### src/rtl/serial_tx_pkg.sv
// serial_tx_pkg: shared constants and state encoding for serial_pattern_tx.
// Optional feature macro: SERIAL_TX_PARITY_EN (adds one even-parity bit after D0).
package serial_tx_pkg;

    localparam int unsigned DATA_W         = 8;
    localparam int unsigned CNT_W          = 4;
    localparam int unsigned FRAME_LEN_BASE = 10;
    localparam int unsigned FRAME_LEN_PAR  = 11;

`ifdef SERIAL_TX_PARITY_EN
    localparam bit PARITY_EN = 1'b1;
`else
    localparam bit PARITY_EN = 1'b0;
`endif

    localparam int unsigned FRAME_LEN = PARITY_EN ? FRAME_LEN_PAR : FRAME_LEN_BASE;

    // Bit count at which DATAB is left: frame minus start, stop and zero-based offset.
    localparam int unsigned LAST_BIT = FRAME_LEN - 3;

    typedef enum logic [1:0] {
        ST_IDLE   = 2'b00,
        ST_STARTB = 2'b01,
        ST_DATAB  = 2'b11,
        ST_STOPB  = 2'b10
    } state_e;

endpackage

### src/rtl/serial_pattern_tx_if.sv
// serial_pattern_tx_if: frame request / serial line bundle.
//   START, DATA          : requester -> transmitter
//   READY, X, DONE,
//   CurrentState         : transmitter -> downstream / requester
interface serial_pattern_tx_if;
    import serial_tx_pkg::*;

    logic              START;
    logic [DATA_W-1:0] DATA;
    logic              READY;
    logic              X;
    logic              DONE;
    logic [1:0]        CurrentState;

    modport master (
        output START, DATA,
        input  READY, X, DONE, CurrentState
    );

    modport slave (
        input  START, DATA,
        output READY, X, DONE, CurrentState
    );

endinterface

### src/rtl/serial_pattern_tx_shifter.sv
// tx_shifter: payload shift register, data-bit counter and parity accumulator.
//   clk, rst_n   : clock, async active-low reset
//   load_i       : capture data_i, clear counter and parity
//   shift_i      : shift left one bit, count it, fold outgoing MSB into parity
//   data_i       : payload
//   cur_bit_o    : current MSB of the shift register
//   nxt_bit_o    : bit that becomes MSB after the next shift
//   par_o        : XOR of all bits shifted out so far in this frame
//   cnt_o        : number of shifts since load
module tx_shifter
    import serial_tx_pkg::*;
(
    input  logic             clk,
    input  logic             rst_n,
    input  logic             load_i,
    input  logic             shift_i,
    input  logic [DATA_W-1:0] data_i,
    output logic             cur_bit_o,
    output logic             nxt_bit_o,
    output logic             par_o,
    output logic [CNT_W-1:0] cnt_o
);

    logic [DATA_W-1:0] shift_q, shift_d;
    logic [CNT_W-1:0]  cnt_q, cnt_d;
    logic              par_q, par_d;

    // Next-state: load has priority over shift.
    always_comb begin
        shift_d = shift_q;
        cnt_d   = cnt_q;
        par_d   = par_q;
        if (load_i) begin
            shift_d = data_i;
            cnt_d   = '0;
            par_d   = 1'b0;
        end else if (shift_i) begin
            shift_d = {shift_q[DATA_W-2:0], 1'b0};
            cnt_d   = cnt_q + CNT_W'(1);
            par_d   = par_q ^ shift_q[DATA_W-1];
        end
    end

    always_ff @(posedge clk or negedge rst_n) begin
        if (!rst_n) begin
            shift_q <= '0;
            cnt_q   <= '0;
            par_q   <= 1'b0;
        end else begin
            shift_q <= shift_d;
            cnt_q   <= cnt_d;
            par_q   <= par_d;
        end
    end

    assign cur_bit_o = shift_q[DATA_W-1];
    assign nxt_bit_o = shift_q[DATA_W-2];
    assign par_o     = par_q;
    assign cnt_o     = cnt_q;

endmodule

### src/rtl/serial_pattern_tx.sv
// serial_pattern_tx: frames an 8-bit payload onto serial line X as
//   start(1) D7..D0 [parity] stop(0), followed by at least one IDLE cycle (X=0).
// Optional feature macro: SERIAL_TX_PARITY_EN (even parity bit after D0).
//   CLOCK        : sole clock
//   RESET        : async active-low reset
//   bus (slave)  : START/DATA request in; READY, X, DONE, CurrentState out
// X, READY and DONE are flops loaded from the next-state decode, so they
// always agree with CurrentState and have no combinational input path.
module serial_pattern_tx
    import serial_tx_pkg::*;
(
    input  logic         CLOCK,
    input  logic         RESET,
    serial_pattern_tx_if.slave bus
);

    state_e           state_q, state_d;
    logic             x_q, x_d;
    logic             ready_q, ready_d;
    logic             done_q, done_d;
    logic             load_c;
    logic             shift_c;
    logic             cur_bit;
    logic             nxt_bit;
    logic             par_acc;
    logic [CNT_W-1:0] bit_cnt;

    tx_shifter u_shifter (
        .clk       (CLOCK),
        .rst_n     (RESET),
        .load_i    (load_c),
        .shift_i   (shift_c),
        .data_i    (bus.DATA),
        .cur_bit_o (cur_bit),
        .nxt_bit_o (nxt_bit),
        .par_o     (par_acc),
        .cnt_o     (bit_cnt)
    );

    // Next state plus the value each output takes in that next state.
    always_comb begin
        state_d = state_q;
        x_d     = 1'b0;
        done_d  = 1'b0;
        load_c  = 1'b0;
        shift_c = 1'b0;
        case (state_q)
            ST_IDLE: begin
                if (bus.START) begin
                    state_d = ST_STARTB;
                    load_c  = 1'b1;
                    x_d     = 1'b1;
                end
            end
            ST_STARTB: begin
                state_d = ST_DATAB;
                x_d     = cur_bit;
            end
            ST_DATAB: begin
                shift_c = 1'b1;
                if (bit_cnt == CNT_W'(LAST_BIT)) begin
                    state_d = ST_STOPB;
                    done_d  = 1'b1;
                end else if (bit_cnt == CNT_W'(DATA_W - 1)) begin
                    // Only reachable with parity: D0 is on the line, parity follows.
                    x_d = par_acc ^ cur_bit;
                end else begin
                    x_d = nxt_bit;
                end
            end
            ST_STOPB: begin
                state_d = ST_IDLE;
            end
            default: begin
                state_d = ST_IDLE;
            end
        endcase
        ready_d = (state_d == ST_IDLE);
    end

    always_ff @(posedge CLOCK or negedge RESET) begin
        if (!RESET) begin
            state_q <= ST_IDLE;
            x_q     <= 1'b0;
            ready_q <= 1'b1;
            done_q  <= 1'b0;
        end else begin
            state_q <= state_d;
            x_q     <= x_d;
            ready_q <= ready_d;
            done_q  <= done_d;
        end
    end

    assign bus.X            = x_q;
    assign bus.READY        = ready_q;
    assign bus.DONE         = done_q;
    assign bus.CurrentState = state_q;

endmodule

### src/flat_wrapper.sv
// flat-port wrapper written by rule: the top's interface ports become plain ports
module serial_pattern_tx_flat import serial_tx_pkg::*;
  (CLOCK, RESET, bus_START, bus_DATA, bus_READY, bus_X, bus_DONE, bus_CurrentState);
  serial_pattern_tx_if bus_i ();
  input  logic CLOCK;
  input  logic RESET;
  input wire logic [$bits(bus_i.START)-1:0] bus_START;
  input wire logic [$bits(bus_i.DATA)-1:0] bus_DATA;
  output wire logic [$bits(bus_i.READY)-1:0] bus_READY;
  output wire logic [$bits(bus_i.X)-1:0] bus_X;
  output wire logic [$bits(bus_i.DONE)-1:0] bus_DONE;
  output wire logic [$bits(bus_i.CurrentState)-1:0] bus_CurrentState;
  assign bus_i.START = bus_START;
  assign bus_i.DATA = bus_DATA;
  assign bus_READY = bus_i.READY;
  assign bus_X = bus_i.X;
  assign bus_DONE = bus_i.DONE;
  assign bus_CurrentState = bus_i.CurrentState;
  serial_pattern_tx u_core (.CLOCK(CLOCK), .RESET(RESET), .bus(bus_i));
endmodule
### config.mk
export PLATFORM = ihp-sg13g2
export DESIGN_NAME = serial_pattern_tx_flat
export DESIGN_NICKNAME = d
export VERILOG_FILES = /design/src/rtl/serial_tx_pkg.sv /design/src/rtl/serial_pattern_tx_if.sv /design/src/rtl/serial_pattern_tx_shifter.sv /design/src/rtl/serial_pattern_tx.sv /design/src/flat_wrapper.sv
export SDC_FILE = /design/constraint.sdc
export NUM_CORES = 1
export LEC_CHECK = 0
export BUFFER_PORTS_ARGS = -buffer_cell sg13g2_buf_4
export CAP_MARGIN = 20
export CELL_PAD_IN_SITES_DETAIL_PLACEMENT = 0
export CELL_PAD_IN_SITES_GLOBAL_PLACEMENT = 1
export CORE_AREA = 18 18 81 84
export DETAILED_ROUTE_END_ITERATION = 7
export DIE_AREA = 0 0 99 102
export PLACE_DENSITY = 0.81
export SETUP_SLACK_MARGIN = 0.3
export SKIP_LAST_GASP = 1
export SYNTH_ARGS = -nofsm -noshare
export SYNTH_HDL_FRONTEND = slang
export SYNTH_SLANG_ARGS = --single-unit
### constraint.sdc
create_clock -name CLOCK -period 1.9 [get_ports CLOCK]
set_clock_uncertainty 0.05 [all_clocks]
set_input_delay 0.19 -clock CLOCK [delete_from_list [all_inputs] [get_ports CLOCK]]
set_output_delay 0.19 -clock CLOCK [all_outputs]
set_load 0.02 [all_outputs]
==> impl_metrics.yaml <==
worst_setup_path:
  crit_required_ps: 1660
  critPathTopFamily: "buffers and inverters"
  critical_path.max_stage_delay_ps: 290
  slowest_stage: "dfrbpq_1"
  cp-start-kind: "flip-flop"
  crit_chain: "buf_1, buf_4"
  critPathKind: "reg2out"
  worst_ep_arrival_time_ps: 850
  crit_buf_inv: 2
  path_max_fanout: 8
  end_kind: "output pin"
place:
  portBuffers: 15
  hpwl_um: 1920
  place_ws_ps: 882
  placed_cell_area_sq_um: 1810
  place_inst: 93
  routabilityCongestion: 0.455
logic_synthesis:
  syn_avg_cell_area_sq_um: 21.1
  synth_area_leaders: "dfrbpq_1 51%, mux2_1 23%, a21oi_1 3.9%, buf_16 2.8%, nor3_1 2.2%"
  synth.top_cell.area_share_pct: 50.6
  ys.flop_type: "dfrbpq_1"
  syn_area_sq_um: 1650
  syn_inst: 78
  synth.most_common_cell: "mux2_1"
  synthDistinctLibCells: 23
  syn_nets: 89
  synth_common_cells: "21 x mux2_1, 17 x dfrbpq_1, 7 x a21oi_1, 4 x nor3_1"
  synth_top_area_cell: "dfrbpq_1"
  synth-seq-cells: 17
  ys_seq_area_share_pct: 50.6
  yosys_warnings: 1
layout:
  area_delta_synth_final_pct: 13.9
  final_cells: 101
  layout-drive-gt1-share_pct: 21.8
  antenna-diode-count: 0
  nets: 111
  utilization_pct: 46.8
  fin_area_sq_um: 1880
global_routing:
  overflow: 0
  grt_pass1_vias: 663
  grt_antenna_before_repair: 0
  grt_max_degree: 9
  grt_pass1_wl_um: 4200
  gr-usage-all-layers_pct: 3.93
power:
  comb_power_share_pct: 33.1
  p_seq_share_pct: 56.6
  p_sw_mw: 0.349
  powerDensity_nw_per_um2: 720
  power_frac_clock_pct: 10.3
  ir_worst_vdd_uv: 2810
  switching_share_pct: 25.8
  total_leakage_power_nw: 144
  power_mw: 1.35
  intPower_mw: 1.00
detailed_routing:
  viasPerCell: 6.10
  wl_metal4_um: 5
  routed_wl_um: 2570
  drt_iter0_markers: 13
  drc: 0
  first_pass_iters: 4
  wl_metal2_um: 1360
  ant_nets: 0
  routedWlPerCell_um: 25.5
  metal3_wirelength_um: 1210
  vias: 616
clock_network:
  cts_root_buffer: "buf_2"
  insertion_delay_ps: 190
  cts_resized: 0
  clkSlewWorstSetupHoldPaths_ps: 60
  cts_hold_buf: 0
  h-tree-depth: 2
  clock-sinks: 17
  postCtsSetupRepairBufs: 0
  tritoncts: "done"
  cts_buffer_depth: 2
  cts_made_buffers: 5
die:
  die_height_um: 102
  core_sq_um: 4010
  dieArea_sq_um: 10100
  rows: 17
  initial_utilization_pct: 41.1
  io_pins: 16
  floorplan.die.width_um: 99
  tap_cells: 0
job:
  cap_violations: 0
sta:
  setup_violations: 0
  rsz0062_at_grt: "false"
  slew_viol_final: 0
  fin_hold_ws_ps: 141
  fin_crit_sh_pct: 57.5
  setup_tns_ps: 0
  period_minus_slack_ps: 1090
  worst_slack_ps: 807
  hold_viol: 0
  fmax_ghz: 0.915
  worstMarginPinSlew_ps: 238
  slew_headroom_pct: 90.5
  drv_fanout: 0
run_status:
  run_status: "complete, no violations"
min_path:
  hp-class: "in2async"
-- cell type report --
cell class / instances / area (sq um)
Clock buffer: 5 / 45.4
Clock inverter: 3 / 16.3
Fill cell: 237 / 2130
Inverter: 2 / 10.9
Multi-Input combinational cell: 53 / 709
Sequential cell: 17 / 833
Timing Repair Buffer: 21 / 261
-- logic make-up (layout without fill, tap and decap cells) --
logic type | count (synthesis) | in the layout | synth area share, %
simple gates | 19 | 19 | 12.1
xor+xnor | 1 | 1 | 0.881
buf+inv | 8 | 31 | 6.39
mux | 21 | 21 | 23.1
compound gates | 12 | 12 | 6.94
flops | 17 | 17 | 50.6
-- layout by cell type (no fill, tap or decap), types with 3 or more instances in the layout --
| cell | Yosys | routed |
|---|---|---|
| buf_4 | 1 | 15 |
| nand3_1 | 3 | 3 |
| a21oi_1 | 7 | 7 |
| inv_1 | 2 | 5 |
| buf_1 | 1 | 6 |
| dfrbpq_1 | 17 | 17 |
| nor3_1 | 4 | 4 |
| mux2_1 | 21 | 21 |
| buf_2 | 3 | 5 |
| o21ai_1 | 3 | 3 |
-- path summary, 6_finish.rpt --
kind,start,end,slack (ps),depth (start not counted)
max,u_core.bus.CurrentState[1]$_DFF_PN0_,bus_CurrentState[1],810,2
min reg2reg,u_core.u_shifter.shift_q[0]$_DFFE_PN0P_,u_core.u_shifter.shift_q[0]$_DFFE_PN0P_,280,2
max reg2reg,u_core.bus.CurrentState[0]$_DFF_PN0_,u_core.u_shifter.shift_q[4]$_DFFE_PN0P_,920,3
max in group asynchronous,RESET,u_core.u_shifter.shift_q[0]$_DFFE_PN0P_,1360,2
min,RESET,u_core.u_shifter.cnt_o[2]$_DFFE_PN0P_,140,1
min in group CLOCK,bus_START,u_core.bus.READY$_DFF_PN1_,180,2
-- metal layers --
metal   up-vias  track usage [%]  part of all wire (%)
Metal4        0                0                  0.19
Metal1      334                -                     -
Metal3        2             6.69                    47
Metal2      280             9.26                    53
Metal5        -                0                     0
-- registers in the layout (all words and copies together) (netlist names) --
name / count
u_core.u_shifter.shift_q: 8
u_core.u_shifter.cnt_o: 4
u_core.bus.CurrentState: 2
u_core.bus.DONE: 1
u_core.bus.READY: 1
u_core.bus.X: 1
-- worst register-to-register path, delay by kind of cell (launching register included) --
kind | cells | stage delay, ps
flops | 1 | 260
mux | 2 | 330
buf+inv | 1 | 230
-- power groups by stage --
stage / logic (mW) / registers [mW] / clock network (mW)
after floorplan: 0.389 / 0.748 / 0
after global placement: 0.439 / 0.768 / 0
after global routing: 0.489 / 0.782 / 0.157
after detailed placement: 0.447 / 0.773 / 0
after CTS: 0.451 / 0.766 / 0.143
final: 0.447 / 0.764 / 0.139
(Power assumes the default switching activity.)
